**config.mk**
```make
export PLATFORM = ihp-sg13g2
export DESIGN_NAME = matrix_stream_reader
export DESIGN_NICKNAME = d
export VERILOG_FILES = /design/src/rtl/matrix_stream_reader.sv
export SDC_FILE = /design/constraint.sdc
export NUM_CORES = 1
export LEC_CHECK = 0
export BUFFER_PORTS_ARGS = -buffer_cell sg13g2_buf_2
export CORE_UTILIZATION = 58
export CTS_BUF_LIST = sg13g2_buf_2
export CTS_CLUSTER_DIAMETER = 30
export CTS_CLUSTER_SIZE = 6
export DETAILED_ROUTE_END_ITERATION = 8
export PLACE_DENSITY = 0.95
export SYNTH_ARGS = -nofsm -noshare
export SYNTH_HDL_FRONTEND = slang
export SYNTH_SLANG_ARGS = --single-unit
```
**constraint.sdc**
```tcl
create_clock -name clk -period 1.5 [get_ports clk]
set_input_delay 0.075 -clock clk [delete_from_list [all_inputs] [get_ports clk]]
set_output_delay 0.075 -clock clk [all_outputs]
set_load 0.005 [all_outputs]
```
**src/rtl/matrix_stream_reader.sv**
```systemverilog
`default_nettype none
// matrix_stream_reader: snapshots a flat matrix on start and streams the valid
// elements row-major over a valid/ready handshake with row/col tags and end markers.
module matrix_stream_reader #(
  parameter int WIDTH   = 8,
  parameter int MAX_DIM = 5
) (
  input  logic                             clk,
  input  logic                             rst_n,
  input  logic                             start,
  input  logic [2:0]                       row,
  input  logic [2:0]                       col,
  input  logic [WIDTH*MAX_DIM*MAX_DIM-1:0] matrix_flat,
  input  logic                             elem_ready,
  output logic                             elem_valid,
  output logic [WIDTH-1:0]                 elem_data,
  output logic [2:0]                       elem_row,
  output logic [2:0]                       elem_col,
  output logic                             elem_eol,
  output logic                             elem_last,
  output logic                             busy,
  output logic                             done
);

  localparam int N  = MAX_DIM * MAX_DIM;
  localparam int IW = (N > 1) ? $clog2(N) : 1;

  localparam logic [2:0] DIM = 3'(MAX_DIM);

  localparam logic [1:0] S_IDLE = 2'd0;
  localparam logic [1:0] S_SEND = 2'd1;
  localparam logic [1:0] S_DONE = 2'd2;

  logic [1:0]       state;
  logic [WIDTH-1:0] snap [N];
  logic [2:0]       vr;
  logic [2:0]       vc;
  logic [2:0]       r;
  logic [2:0]       c;

  logic [2:0]    row_clamped;
  logic [2:0]    col_clamped;
  logic [IW-1:0] idx;
  logic          at_eol;
  logic          at_last;
  logic          sending;

  always_comb begin
    row_clamped = row;
    if (row == 3'd0)
      row_clamped = 3'd1;
    else if (row > DIM)
      row_clamped = DIM;
    col_clamped = col;
    if (col == 3'd0)
      col_clamped = 3'd1;
    else if (col > DIM)
      col_clamped = DIM;
  end

  assign idx     = IW'(32'(r) * MAX_DIM + 32'(c));
  assign at_eol  = (c == vc - 3'd1);
  assign at_last = at_eol && (r == vr - 3'd1);
  assign sending = (state == S_SEND);

  always_ff @(posedge clk or negedge rst_n) begin
    if (!rst_n) begin
      state <= S_IDLE;
      vr    <= 3'd0;
      vc    <= 3'd0;
      r     <= 3'd0;
      c     <= 3'd0;
      for (int k = 0; k < N; k++)
        snap[k] <= '0;
    end else begin
      case (state)
        S_IDLE: begin
          if (start) begin
            for (int k = 0; k < N; k++)
              snap[k] <= matrix_flat[k*WIDTH +: WIDTH];
            vr    <= row_clamped;
            vc    <= col_clamped;
            r     <= 3'd0;
            c     <= 3'd0;
            state <= S_SEND;
          end
        end
        S_SEND: begin
          if (elem_ready) begin
            // The final transfer leaves r/c parked on the last element.
            if (at_last) begin
              state <= S_DONE;
            end else if (at_eol) begin
              c <= 3'd0;
              r <= r + 3'd1;
            end else begin
              c <= c + 3'd1;
            end
          end
        end
        S_DONE:  state <= S_IDLE;
        default: state <= S_IDLE;
      endcase
    end
  end

  // Element fields are forced to zero whenever nothing is being presented.
  assign elem_valid = sending;
  assign elem_data  = sending ? snap[idx] : '0;
  assign elem_row   = sending ? r : 3'd0;
  assign elem_col   = sending ? c : 3'd0;
  assign elem_eol   = sending && at_eol;
  assign elem_last  = sending && at_last;
  assign busy       = sending;
  assign done       = (state == S_DONE);

endmodule
`default_nettype wire

```
==> Yosys cells after proc, flatten, opt, wreduce, memory -nomap -nowiden <==
Cells that the tools add are included.
{ "word_totals": {"reg_bits": 214, "out_inout_bits": 19, "elab_cells": 83} }
{ "op_classes": {"n_addsub": 5, "n_mul": 1, "order_cmp": 3, "n_eq_ne": 9, "muxes": 23, "n_bitwise": 1, "reduce_logical": 11} }
{ "op_table": {"columns": ["op", "count"], "rows": [
  ["$bmux 8 s5", 1],
  ["$mux 3", 13],
  ["$mux 8", 3],
  ["$pmux 3 s2", 2],
  ["$ne 2x2->1 const B", 5],
  ["$add 3x1->3 const B", 2],
  ["$eq 3x3->1", 2],
  ["$ge 6x6->1 const B", 1],
  ["$gt 3x3->1 const B", 2],
  ["$logic_not 3->1", 2],
  ["$mux 2", 3],
  ["$not 5->6", 1],
  ["$sub 3x1->3 const B", 2],
  ["$add 5x3->5", 1],
  ["$mul 3x3->5 const B", 1],
  ["$reduce_and 5->1", 1],
  ["$pmux 2 s2", 1],
  ["$reduce_and 4->1", 1],
  ["$logic_and 1x1->1", 3],
  ["$reduce_and 3->1", 1],
  ["$eq 2x1->1 const B", 1],
  ["$eq 2x2->1 const B", 1],
  ["$logic_not 2->1", 1],
  ["$reduce_and 2->1", 1],
  ["$reduce_bool 2->1", 1]
]} }

==> Longest topological paths before layout <==
Gate-level depths: netlist of run 1.
{ "depth": {"depth_word": 7, "mapped_depth": 11, "depth_no_buf": 7} }

==> Worst setup path before layout of run 1 <==
OpenSTA, ideal clock, no wires.
{ "synth_timing": {"path_kind": "flip-flop to flip-flop", "from": "reg c[2]", "to": "reg r[2]", "arrival_ns": 1.139, "required_time_ns": 1.378, "setup_slack_ns": 0.239, "stages_incl_launch_ff": 11, "path_buffers": 3, "synth_period_minus_slack_ns": 1.261, "cell_sequence": "dfrbpq_1 -> buf_16 -> xnor2_1 -> nor2b_1 -> a221oi_1 -> buf_4 -> or2_2 -> buf_8 -> nand2b_2 -> a221oi_1 -> o21ai_1"} }
{ "synth_via": {"elab_chain_len": 4, "word_cells_on_any_way": 5, "cone_classes": "3 x eq/ne; 2 x reduce/logical"} }
{ "synth_lines": {"columns": ["item", "line", "source"], "rows": [
  ["start: declaration", "39", "logic [2:0] c;"],
  ["start signal: assignment", "97", "c <= c + 3'd1;"],
  ["$eq 3x3->1 (*)", "62", "assign at_eol = (c == vc - 3'd1);"],
  ["$logic_and 1x1->1", "63", "assign at_last = at_eol && (r == vr - 3'd1);"],
  ["$ne 2x2->1 (no line)", null, null],
  ["$reduce_and 5->1 (no line) (*)", null, null],
  ["end signal: assignment", "95", "r <= r + 3'd1;"],
  ["end: declaration", "38", "logic [2:0] r;"]
]} }
Every way passes the cells marked *; elsewhere a longest branch is shown, timed or not.
A chain may end at the register's enable or synchronous reset.

==> Worst setup path in the final report of run 1 <==
{ "layout_timing": {"from": "reg r[1]", "to": "out elem_data[2]"} }
{ "layout_via": {"elab_chain_len": 7} }
{ "layout_lines": {"columns": ["item", "line", "source"], "rows": [
  ["$mul 3x3->5", "61", "assign idx = IW'(32'(r) * MAX_DIM + 32'(c));"],
  ["$add 5x3->5", "61", null],
  ["$not 5->6 (not written as such)", "109", "assign elem_data = sending ? snap[idx] : '0;"],
  ["$bmux 8 s5", "109", null],
  ["$mux 8 (not written as such) (2 in series)", "109", null],
  ["$mux 8", "109", null],
  ["end: declaration", "16", "output logic [WIDTH-1:0] elem_data,"]
]} }
No other way between the ends. The select of a mux whose other input is x is not followed.

==> out/qor.log, run 1 <==
[setup_path] count of buffer and inverter cells on the critical path 4
[power_and_ir_drop] leak pwr 704 nW
[global_routing] vias in the first global route 11,200
[placement] Placement Cell Area 24,100 µm²
[floorplan] core area 35,100 µm²
[sta] count of final setup violators 12
[placement] Detail Placement HPWL 38,500 µm
[sta] unrepaired setup endpoints after global routing yes
[layout] Area Overhead vs Synth 38.1%
[setup_path] Max stage delay on crit path 0.20 ns
[power_and_ir_drop] Seq pwr share 43.4%
[placement] number of placed instances, taps included 1,311
[cts] clock edge transition at the registers on the reported setup and hold paths 0.08 ns
[power_and_ir_drop] cell internal power dissipation 20.7 mW
[sta] max-fanout violation count 0
[sta] Total Neg Setup Slack -5.78 ns
[setup_path] required arrival time at the worst endpoint 1.42 ns
[sta] number of hold violations in the final report 0
[setup_path] CP cell instances xnor2_1 -> buf_2 -> buf_8 -> buf_2 -> mux2_1 -> a22oi_1 -> a221oi_1 -> or2_1 -> o21ai_1 -> o21ai_1 -> buf_2
[yosys] Synth Instances 969
[cts] number of buffers created by CTS 64
[layout] Final Instance Count excl. Fillers 1,647
[layout] most common cell after layout, fill and taps aside sg13g2_mux2_1
[setup_path] start point of the critical path r[1]
[yosys] unique cell type count in the Yosys netlist 34
[layout] final core utilization 82.6%
[floorplan] Core Rows 49
[power_and_ir_drop] switching part of the total power 31.5%
[setup_path] crit path capture elem_data[2]
[floorplan] effective utilization at floorplan 59.8%
[sta] period utilization 145%
[layout] Final Cell Area 29,000 µm²
[detailed_routing] average via count per standard cell 6.83
[detailed_routing] TritonRoute pass-1 iters 5
[floorplan] width of the chip 225 µm
[yosys] number of flip-flops and latches in the synthesized netlist 214
[sta] worst-case clock skew 0.0399 ns
[setup_path] nature of the critical path endpoint primary output
[sta] Max Clock Freq 459 MHz
[sta] minimum clock period 2.18 ns
[global_routing] antenna violations before repair 0
[yosys] register area share after synthesis 49.9%
[detailed_routing] wire length on Metal4 7130 µm
[setup_path] R2R cell count 11
[floorplan] die area 50,700 µm²
[setup_path] Reg2Reg Setup Slack -0.13 ns
[sta] Worst-Margin Slew 0.288 ns
[layout] ant diodes 0
[setup_path] number of cells on the critical path 11
[yosys] synthesized area per cell 21.7 µm²
[yosys] Syn Std Cell Area 21,000 µm²
[power_and_ir_drop] Power per Cell Area 1040 nW/µm²
[sta] headroom to the max-slew limit 88.5%
[setup_path] sort of element at the start of the critical path flop
[worst_hold_path] cell depth of the worst min-delay path 3
[layout] commonest non-fill, non-tap cells in the layout 348 x sg13g2_mux2_1, 332 x sg13g2_buf_2, 214 x sg13g2_dlygate4sd3_1, 208 x sg13g2_dfrbpq_1, 115 x sg13g2_buf_1
[setup_path] worst flop-to-flop path startpoint c[1]
[cts] Clock Sink Count 214
[floorplan] floorplan die height 225 µm
[global_routing] largest net degree at the start of global routing 9
[power_and_ir_drop] clock network fraction of design power 9.5%
[global_routing] gr usage total 15.7%
[setup_path] crit path DAT 2.10 ns
[cts] number of levels the H-tree was split into 3
[setup_path] cell type of the slowest stage on the worst timing path sg13g2_dfrbpq_2
[cts] number of buffers on the longest clock path 3
[detailed_routing] Post-DRT Antenna Nets 0
[global_routing] sum of overflow across all layers after global routing 0
[detailed_routing] Metal3 wire len 23,100 µm
[placement] Setup WS pre-CTS -0.301 ns
[setup_path] Worst Path Class, Setup reg -> out
[global_routing] global-route wire length before repair 89,600 µm
[worst_hold_path] worst hold-check path type in -> reg
[placement] weighted congestion reported at the end of routability-driven placement 0.585
[setup_path] Max FO, Critical Path 6
[cts] Worst-Skew Late Latency 0.47 ns
[placement] port bufs 228
[sta] final setup slack of the worst path -0.678 ns
[detailed_routing] drt first-iter violations 1,021
[layout] fin nets 1,816
[layout] share of final-layout standard cells stronger than drive strength 1 27.3%
[power_and_ir_drop] switching pwr 9.53 mW
[detailed_routing] WL/cell 37.8 µm
[yosys] YS warnings 1
[power_and_ir_drop] largest vdd supply drop 16.4 mV
[setup_path] most used cell along the critical path sg13g2_buf_2
[power_and_ir_drop] relative contribution of combinational cells to total power 47.1%
[sta] minimum hold slack 0.145 ns
[sta] Final Slew Violations 0
[yosys] synthesized netlist net count 1,179
[layout] fillcell total 1,051
[floorplan] tap cell count 0
[power_and_ir_drop] Total Power 30.2 mW
[setup_path] capturing point of the worst reg2reg path r[2]
[detailed_routing] Metal2 wire length 31,900 µm
[floorplan] total I/O pin count 229
[detailed_routing] detailed-route DRC error count 0
[cts] Clk Tree Root Cell sg13g2_buf_2
[setup_path] kind of cell with the highest combined delay on the critical path compound AO/OA/AOI/OAI gates
[outcome] violated checks setup timing
[detailed_routing] detailed-route via count 11,300
[detailed_routing] overall routed net length 62,200 µm
[outcome] outcome finished, violations left
[job] number of max-cap violations 0
[cts] clock tree from TritonCTS built
## logic make-up after synthesis
family,share of synthesized area [%]
AND/OR/NAND/NOR,6.13
buffers and inverters,5.27
multiplexers,30.2
AO/OA/AOI/OAI,7.93
flip-flops,49.9
XOR/XNOR,0.553
## area by class of cell
cell class                      instances  area (µm²)  share of cell area (%)
Sequential cell                       214       10500                    36.2
Multi-Input combinational cell        666        9450                    32.6
Timing Repair Buffer                  653        8060                    27.8
Clock buffer                           65         590                    2.03
Clock inverter                         42         365                    1.26
Inverter                                7        47.2                   0.163
## timing repair
action	CTS	global route
endpoints found under the setup margin	15	20
setup buffers	8	7
hold buffers	214	0
resized for setup	28	23
hold endpoints to repair	214	0
pin swaps	19	28
## tightest hold or removal path, delay by kind of cell
family | cells | cell delay, ns
buffers and inverters | 2 | 0.41
muxes | 1 | 0.08
## per-layer routing
layer   track usage [%]  vias up  part of all wire, %
Metal1                -     5021                    -
Metal2             41.5     5424                   51
Metal3             20.3      799                   37
Metal4             3.77        9                   11
Metal5                0        -                0.047
## cells in the mapped netlist (all sizes together)
master | count | area, µm²
or2 | 13 | 122
inv | 7 | 45.4
dfrbpq | 214 | 10500
nand2b | 11 | 105
nand3 | 2 | 18.1
buf | 82 | 1060
and3 | 1 | 12.7
a221oi | 20 | 290
nor2 | 25 | 185
nand2 | 80 | 588
nand3b | 5 | 63.5
and2 | 6 | 54.4
a22oi | 70 | 759
nor3 | 4 | 36.3
o21ai | 37 | 336
mux2 | 349 | 6330
xor2 | 2 | 29.0
a21o | 10 | 127
a21oi | 15 | 152
xnor2 | 6 | 87.1
nor2b | 6 | 54.4
nor4 | 3 | 32.7
and4 | 1 | 14.5
## worst min-delay path by stage
stage | slack, ns | end | start
after floorplan | 0.17 | c[0] | rst_n
after global placement | 0.26 | state[1] | elem_ready
after detailed placement | 0.26 | snap[175] | matrix_flat[31]
after CTS | 0.15 | snap[59] | matrix_flat[139]
after global routing | 0.08 | snap[153] | matrix_flat[41]
final | 0.15 | snap[153] | matrix_flat[41]
## flip-flops by register name, summed over array words and instances, names as in the netlist
| name | count |
|---|---|
| vc | 3 |
| c | 3 |
| snap | 200 |
| vr | 3 |
| r | 3 |
| state | 2 |
## power by group through the flow
| stage | Combinational (mW) | Clock (mW) | Sequential, mW |
|---|---|---|---|
| 3_3_place_gp | 12.0 | 0 | 12.9 |
| 4_1_cts | 13.3 | 2.69 | 12.9 |
| 6_report | 14.2 | 2.88 | 13.1 |
| 5_1_grt | 15.0 | 3.09 | 13.3 |
| 2_1_floorplan | 9.03 | 0 | 12.4 |
| 3_5_place_dp | 12.5 | 0 | 13.0 |
Power figures use the tool's default switching activity.
==> run 2, diff against run 1 <==
Settings changed: CORE_UTILIZATION 58 to 62, RECOVER_POWER set to 50.
Clock period 1.5 ns to 2.6 ns, I/O delays scaled along.
==> run 2 against run 1 <==
  * Largest power group is now registers
  * The run now ends clean
  * Sequential power fell by 42%
  * Critical endpoint is now elem_data[7]
  * Clock power down 46%
  * Worst setup slack gained 0.81 ns
  * Register-to-register slack better by 0.89 ns
  * Hold slack better by 0.013 ns
  * Critical path type unchanged
==> out/qor.log, run 2 (same netlist as run 1, synthesis figures left out) <==
[layout] Area Overhead vs Synth 31.3%
[sta] minimum hold slack 0.158 ns [+0.0130 ns]
[power_and_ir_drop] largest vdd supply drop 15.5 mV [-5.6%]
[global_routing] sum of overflow across all layers after global routing 0 [unchanged]
[layout] share of final-layout standard cells stronger than drive strength 1 22.3% [-5.0 points]
[floorplan] floorplan die height 219 µm [-2.8%]
[placement] weighted congestion reported at the end of routability-driven placement 0.583 [-0.44%]
[global_routing] global-route wire length before repair 84,300 µm [-5.9%]
[detailed_routing] TritonRoute pass-1 iters 5 [unchanged]
[sta] Final Slew Violations 0 [unchanged]
[setup_path] worst flop-to-flop path startpoint c[0]
[detailed_routing] detailed-route DRC error count 0 [unchanged]
[detailed_routing] Metal2 wire length 29,100 µm [-8.7%]
[sta] headroom to the max-slew limit 76.0% [-12 points]
[cts] Worst-Skew Late Latency 0.44 ns [-0.03 ns]
[sta] number of hold violations in the final report 0 [unchanged]
[worst_hold_path] worst hold-check path type in -> async
[layout] Final Cell Area 27,600 µm² [-4.9%]
[cts] number of levels the H-tree was split into 3 [unchanged]
[layout] commonest non-fill, non-tap cells in the layout 348 x sg13g2_mux2_1, 306 x sg13g2_buf_2, 213 x sg13g2_dfrbpq_1, 212 x sg13g2_dlygate4sd3_1, 136 x sg13g2_buf_1
[cts] Clk Tree Root Cell sg13g2_buf_2
[setup_path] Reg2Reg Setup Slack 0.76 ns [+0.89 ns]
[floorplan] die area 48,000 µm² [-5.5%]
[layout] most common cell after layout, fill and taps aside sg13g2_mux2_1
[placement] Placement Cell Area 23,100 µm² [-4.3%]
[detailed_routing] overall routed net length 58,100 µm [-6.5%]
[detailed_routing] wire length on Metal4 6780 µm [-4.8%]
[cts] number of buffers on the longest clock path 3 [unchanged]
[setup_path] nature of the critical path endpoint primary output
[power_and_ir_drop] leak pwr 636 nW [-9.6%]
[layout] fin nets 1,756 [-3.3%]
[outcome] outcome finished, final reports clean
[detailed_routing] drt first-iter violations 909 [-11%]
[power_and_ir_drop] Power per Cell Area 583 nW/µm² [-44%]
[detailed_routing] Metal3 wire len 22,200 µm [-3.9%]
[sta] Max Clock Freq 404 MHz
[floorplan] Core Rows 48 [-2.0%]
[sta] count of final setup violators 0 [-12]
[floorplan] total I/O pin count 229 [unchanged]
[global_routing] largest net degree at the start of global routing 9 [unchanged]
[floorplan] core area 33,300 µm² [-5.3%]
[setup_path] sort of element at the start of the critical path flop
[sta] minimum clock period 2.47 ns
[layout] register bank with the most flops snap
[sta] Total Neg Setup Slack 0 ns [+5.78 ns]
[sta] Worst-Margin Slew 0.601 ns [+0.312 ns]
[setup_path] Worst Path Class, Setup reg -> out
[setup_path] R2R cell count 8 [-3]
[job] number of max-cap violations 0 [unchanged]
[floorplan] width of the chip 219 µm [-2.8%]
[detailed_routing] detailed-route via count 10,800 [-4.5%]
[setup_path] required arrival time at the worst endpoint 2.47 ns [+1.05 ns]
[detailed_routing] WL/cell 36.8 µm [-2.6%]
[setup_path] crit path DAT 2.34 ns [+0.24 ns]
[global_routing] vias in the first global route 10,700 [-4.6%]
[layout] fillcell total 1,024 [-2.6%]
[detailed_routing] average via count per standard cell 6.80 [-0.47%]
[global_routing] gr usage total 15.6% [-0.043 points]
[layout] Largest register FFs 200 [unchanged]
[detailed_routing] Post-DRT Antenna Nets 0 [unchanged]
[sta] max-fanout violation count 0 [unchanged]
[global_routing] antenna violations before repair 0 [unchanged]
[layout] final core utilization 82.9% [+0.29 points]
[layout] ant diodes 0 [unchanged]
[setup_path] Max FO, Critical Path 8 [+2]
[cts] clock edge transition at the registers on the reported setup and hold paths 0.08 ns [about the same]
[placement] port bufs 228 [unchanged]
[floorplan] effective utilization at floorplan 63.1% [+3.3 points]
[cts] number of buffers created by CTS 61 [-4.7%]
[floorplan] tap cell count 0 [unchanged]
[placement] Detail Placement HPWL 36,400 µm [-5.4%]
[setup_path] capturing point of the worst reg2reg path c[1]
[cts] Clock Sink Count 214 [unchanged]
[cts] clock tree from TritonCTS built
[power_and_ir_drop] Total Power 16.1 mW [-47%]
[sta] worst-case clock skew 0.0265 ns [-0.0134 ns]
[sta] period utilization 95.1%
## run 2: cell count changes in the layout (fill, tap and decap cells not counted), moves of 5 or more
cell             change
sg13g2_buf_2        -26
sg13g2_dfrbpq_2      -5
sg13g2_buf_1        +21
sg13g2_inv_4         -8
sg13g2_buf_4        -10
sg13g2_dfrbpq_1      +5
sg13g2_buf_8        -36
## run 2: where the power goes
group | switching [mW] | internal, mW | total [mW]
clock | 0.980 | 0.573 | 1.55
sequential | 0.908 | 6.67 | 7.58
combinational | 3.14 | 3.80 | 6.94
## run 2: worst max-delay path by stage
stage                     startpoint      endpoint  slack, ns  cells past startpoint
after floorplan                 r[1]  elem_data[5]       1.30                     10
after global placement          c[1]  elem_data[7]       0.42                     10
after detailed placement        c[1]  elem_data[1]       0.32                     11
after CTS                       c[1]  elem_data[1]      0.003                     12
after global routing            c[0]  elem_data[7]      -0.02                     10
final                           c[0]  elem_data[7]       0.13                     10
## run 2: critical path, cell delays in order (launching register included)
cell,delay (ns)
sg13g2_dfrbpq_1,0.21
sg13g2_buf_1,0.21
sg13g2_xor2_1,0.31
sg13g2_buf_1,0.16
sg13g2_buf_1,0.18
sg13g2_buf_1,0.21
sg13g2_nand2_1,0.09
sg13g2_nand2_1,0.06
sg13g2_a221oi_1,0.12
sg13g2_o21ai_1,0.20
sg13g2_buf_2,0.13
## run 2: per-stage QoR
step                worst slack (ns)  instances
floorplan                       1.30        969
global placement               0.420       1256
detailed placement             0.319       1256
CTS                          0.00339       1569
global route                 -0.0244       1581
finish                         0.128       1581
## run 2: routing by layer
metal	global-route usage [%]	up-vias	part of all wire (%)
Metal2	41.2	5119	50
Metal3	20.8	747	38
Metal4	3.20	8	12
Metal5	0	-	0.017
Metal1	-	4877	-
## run 2: layout make-up
class	count	area (µm²)	area share, %
Timing Repair Buffer	596	6760	24.5
Sequential cell	214	10500	38.0
Clock buffer	65	590	2.14
Multi-Input combinational cell	666	9410	34.1
Inverter	7	45.4	0.165
Clock inverter	33	274	0.994
## run 2: timing repair
item,CTS,global route
gates resized for setup,0,14
hold buffers,212,0
hold endpoints to repair,209,0
pin swaps,1,7
setup endpoints to repair,8,8
setup buffers,3,12
==> run 3, diff against run 2 <==
--- a/config.mk
+++ b/config.mk
@@ -7,3 +7,5 @@
 export LEC_CHECK = 0
+export ABC_AREA = 1
 export BUFFER_PORTS_ARGS = -buffer_cell sg13g2_buf_2
+export CORE_MARGIN = 20
 export CORE_UTILIZATION = 62
--- a/constraint.sdc
+++ b/constraint.sdc
@@ -3,2 +3,2 @@
 set_output_delay 0.13 -clock clk [all_outputs]
-set_load 0.005 [all_outputs]
+set_load 0.01 [all_outputs]
==> run 3 against run 2 <==
  * Critical path type unchanged
  * Global-route usage up 0.25 points
  * First-iteration DRC count down 2.9%
  * Sequential power down 12%
  * Clock power up 3%
==> out/qor.log, run 3 <==
[layout] commonest non-fill, non-tap cells in the layout 451 x sg13g2_nand2_1, 306 x sg13g2_buf_2, 212 x sg13g2_dfrbpq_1, 209 x sg13g2_dlygate4sd3_1, 192 x sg13g2_mux2_1
[yosys] area share of and/or/nand/nor cells after synthesis 24.4% [+18 points]
[setup_path] Max FO, Critical Path 8 [unchanged]
[cts] clock edge transition at the registers on the reported setup and hold paths 0.07 ns [about the same]
[setup_path] required arrival time at the worst endpoint 2.47 ns [about the same]
[yosys] Synth Instances 1,216 [+25%]
[detailed_routing] Metal3 wire len 22,200 µm [+0.19%]
[yosys] Commonest cells post-synth 454 x sg13g2_nand2_1, 214 x sg13g2_dfrbpq_1, 192 x sg13g2_mux2_1
[yosys] register area share after synthesis 51.0% [+1.1 points]
[detailed_routing] detailed-route via count 11,700 [+8.6%]
[setup_path] nature of the critical path endpoint primary output
[setup_path] sort of element at the start of the critical path flop
[cts] number of buffers created by CTS 61 [unchanged]
[detailed_routing] WL/cell 32.8 µm [-11%]
[sta] max-fanout violation count 0 [unchanged]
[global_routing] gr usage total 15.9% [+0.25 points]
[placement] Setup WS pre-CTS 0.551 ns [+0.232 ns]
[detailed_routing] average via count per standard cell 6.37 [-6.3%]
[global_routing] vias in the first global route 11,200 [+5.2%]
[detailed_routing] wire length on Metal4 6530 µm [-3.7%]
[layout] Final Instance Count excl. Fillers 1,833 [+16%]
[yosys] dominant cell type by area after synthesis sg13g2_dfrbpq_1
[sta] count of final setup violators 0 [unchanged]
[detailed_routing] Post-DRT Antenna Nets 0 [unchanged]
[placement] weighted congestion reported at the end of routability-driven placement 0.576 [-1.2%]
[global_routing] sum of overflow across all layers after global routing 0 [unchanged]
[power_and_ir_drop] largest vdd supply drop 23.4 mV [+51%]
[yosys] most numerous cell in the Yosys netlist sg13g2_nand2_1
[cts] Worst-Skew Late Latency 0.48 ns [+0.04 ns]
[setup_path] R2R cell count 6 [-2]
[power_and_ir_drop] Power per Cell Area 518 nW/µm² [-11%]
[placement] number of placed instances, taps included 1,512 [+20%]
[placement] Detail Placement HPWL 37,900 µm [+4.1%]
[yosys] YS warnings 1 [unchanged]
[floorplan] width of the chip 222 µm [+1.4%]
[setup_path] worst flop-to-flop path startpoint state[1]
[sta] period utilization 90.5% [-4.6 points]
[yosys] area share of xor/xnor cells in the synthesized design 1.06% [+0.51 points]
[floorplan] floorplan die height 222 µm [+1.4%]
[yosys] Syn Std Cell Area 20,600 µm² [-2.1%]
[floorplan] effective utilization at floorplan 63.8% [+0.66 points]
[floorplan] tap cell count 0 [unchanged]
[sta] worst-case clock skew 0.0402 ns [+0.0137 ns]
[detailed_routing] TritonRoute pass-1 iters 5 [unchanged]
[detailed_routing] overall routed net length 60,200 µm [+3.5%]
[detailed_routing] Metal2 wire length 31,400 µm [+7.6%]
[cts] number of levels the H-tree was split into 3 [unchanged]
[floorplan] Core Rows 47 [-2.1%]
[detailed_routing] detailed-route DRC error count 0 [unchanged]
[layout] Final Cell Area 27,400 µm² [-0.66%]
[sta] number of hold violations in the final report 0 [unchanged]
[yosys] synthesized area per cell 16.9 µm² [-22%]
[cts] Clock Sink Count 214 [unchanged]
[setup_path] kind of cell with the highest combined delay on the critical path simple AND/OR/NAND/NOR gates
[layout] final core utilization 84.9% [+2.1 points]
[worst_hold_path] cell depth of the worst min-delay path 5
[sta] Final Slew Violations 0 [unchanged]
[sta] final setup slack of the worst path 0.246 ns [+0.119 ns]
[detailed_routing] drt first-iter violations 883 [-2.9%]
[setup_path] Worst Path Class, Setup reg -> out
[setup_path] crit path DAT 2.22 ns [-0.12 ns]
[layout] fin nets 2,004 [+14%]
[floorplan] total I/O pin count 229 [unchanged]
[cts] number of buffers on the longest clock path 3 [unchanged]
[yosys] largest family of logic cells by synthesized area simple AND/OR/NAND/NOR gates
[yosys] Top FF cell, synth sg13g2_dfrbpq_1
[sta] Total Neg Setup Slack 0 ns [unchanged]
[floorplan] core area 32,200 µm² [-3.1%]
[layout] share of final-layout standard cells stronger than drive strength 1 20.5% [-1.9 points]
[power_and_ir_drop] leak pwr 570 nW [-10%]
[sta] unrepaired setup endpoints after global routing no
[yosys] number of flip-flops and latches in the synthesized netlist 214 [unchanged]
[layout] fillcell total 1,002 [-2.1%]
[setup_path] Max stage delay on crit path 0.24 ns [-0.07 ns]
[yosys] mux cell area share after synthesis 16.9% [-13 points]
[setup_path] most used cell along the critical path sg13g2_nand2_1
[setup_path] count of buffer and inverter cells on the critical path 5 [unchanged]
[worst_hold_path] hold worst-path end state[1]
[layout] Largest register FFs 200 [unchanged]
[worst_hold_path] worst hold-check path type in -> reg
[sta] Worst-Margin Slew 0.402 ns [-0.199 ns]
[yosys] unique cell type count in the Yosys netlist 23 [-32%]
[setup_path] CP cell instances nand2_2 -> buf_1 -> nand2_2 -> buf_8 -> buf_1 -> buf_1 -> nand2_1 -> nand2_1 -> nand2_1 -> nand2_1 -> nand2_1 -> nand2_1 -> nand2_1 -> nand3_1 -> nor2b_2 -> buf_2
[layout] ant diodes 0 [unchanged]
[yosys] synthesized netlist net count 1,426 [+21%]
[floorplan] die area 49,300 µm² [+2.8%]
[cts] clock tree from TritonCTS built
[layout] Area Overhead vs Synth 33.2%
[global_routing] global-route wire length before repair 87,500 µm [+3.8%]
[placement] Placement Cell Area 23,000 µm² [-0.45%]
[sta] headroom to the max-slew limit 84.0% [+7.9 points]
[yosys] compound-gate portion of the synthesized area 1.73% [-6.2 points]
[setup_path] capturing point of the worst reg2reg path snap[117]
[yosys] fraction of post-synthesis cell area in the top cell type by area 51.0% [+1.1 points]
[worst_hold_path] Hold Crit Start start
[cts] Clk Tree Root Cell sg13g2_buf_2
[layout] combined area of the multi-input logic cells 9080 µm² [-3.4%]
[sta] minimum clock period 2.35 ns [-0.119 ns]
[setup_path] cell type of the slowest stage on the worst timing path sg13g2_dfrbpq_2
[global_routing] largest net degree at the start of global routing 9 [unchanged]
[sta] Max Clock Freq 425 MHz [+5.0%]
[outcome] outcome finished, final reports clean
[yosys] ranking of synthesized cells by area sg13g2_dfrbpq_1 51%, sg13g2_mux2_1 17%, sg13g2_nand2_1 16%
[global_routing] antenna violations before repair 0 [unchanged]
[layout] most common cell after layout, fill and taps aside sg13g2_nand2_1
[layout] area occupied by registers 10,500 µm² [about the same]
[setup_path] Reg2Reg Setup Slack 0.88 ns [+0.12 ns]
[job] number of max-cap violations 0 [unchanged]
[layout] register bank with the most flops snap
[placement] port bufs 228 [unchanged]
-- run 3: changes by cell type after synthesis, moves of 25 or more --
| cell | delta |
|---|---|
| sg13g2_buf_1 | +31 |
| sg13g2_mux2_1 | -156 |
| sg13g2_nand2_1 | +376 |
| sg13g2_a22oi_1 | -69 |
| sg13g2_nand3_1 | +113 |
| sg13g2_nand2_2 | +25 |
| sg13g2_inv_1 | +28 |
-- run 3: area by class of cell --
cell class	count	share of cell area (%)
flip-flops and latches	214	38.3
inverters	33	0.682
multi-input cells	887	33.2
repair buffers	597	24.5
clock buffers	65	2.15
clock inverters	37	1.14
-- run 3: metal layers --
metal / GRT usage [%] / share of wire (%) / up-vias
Metal5: 0 / 0.015 / -
Metal3: 20.1 / 37 / 737
Metal2: 43.4 / 52 / 5596
Metal4: 3.02 / 11 / 4
Metal1: - / - / 5338
-- run 3: through the flow --
step                      power (mW)  hold slack [ns]
final                           14.2           0.0263
after global routing            14.9          0.00638
after CTS                       13.6          0.00165
after detailed placement        11.9            0.289
after global placement          11.7            0.283
after floorplan                 10.4            0.227
-- run 3: report_power, final --
part | switching, mW | internal [mW] | total [mW]
combinational | 3.38 | 2.54 | 5.92
clock | 1.02 | 0.586 | 1.60
sequential | 0.572 | 6.09 | 6.66
-- run 3: tightest hold or removal path, stage by stage --
cell and delay (ns):
sg13g2_buf_2 0.06, sg13g2_inv_1 0.03, sg13g2_a22oi_1 0.11, sg13g2_o21ai_1 0.08, sg13g2_nor2b_1 0.04
-- run 3: how the worst max path moves through the flow --
stage / from / end / slack (ns) / cells after the start
floorplan: c[0] / elem_data[0] / 1.20 / 11
global placement: r[0] / elem_data[0] / 0.65 / 11
detailed placement: r[0] / elem_data[0] / 0.55 / 11
CTS: r[0] / elem_data[0] / 0.06 / 11
global route: r[0] / elem_data[6] / 0.04 / 16
finish: c[0] / elem_data[5] / 0.25 / 16
-- run 3: logic make-up (layout without fill, tap and decap cells) --
logic type,Yosys count,count (layout)
AOI/OAI and AO/OA,39,39
xor gates and xnor gates,15,15
buffers and inverters,115,732
DFF,214,214
muxes,192,192
and+or+nand+nor,641,641
-- run 3: repair_timing --
action	in CTS	in global routing
resized for setup	0	14
setup buffers	0	10
hold endpoints to repair	206	1
endpoints found under the setup margin	0	8
hold buffers	208	1
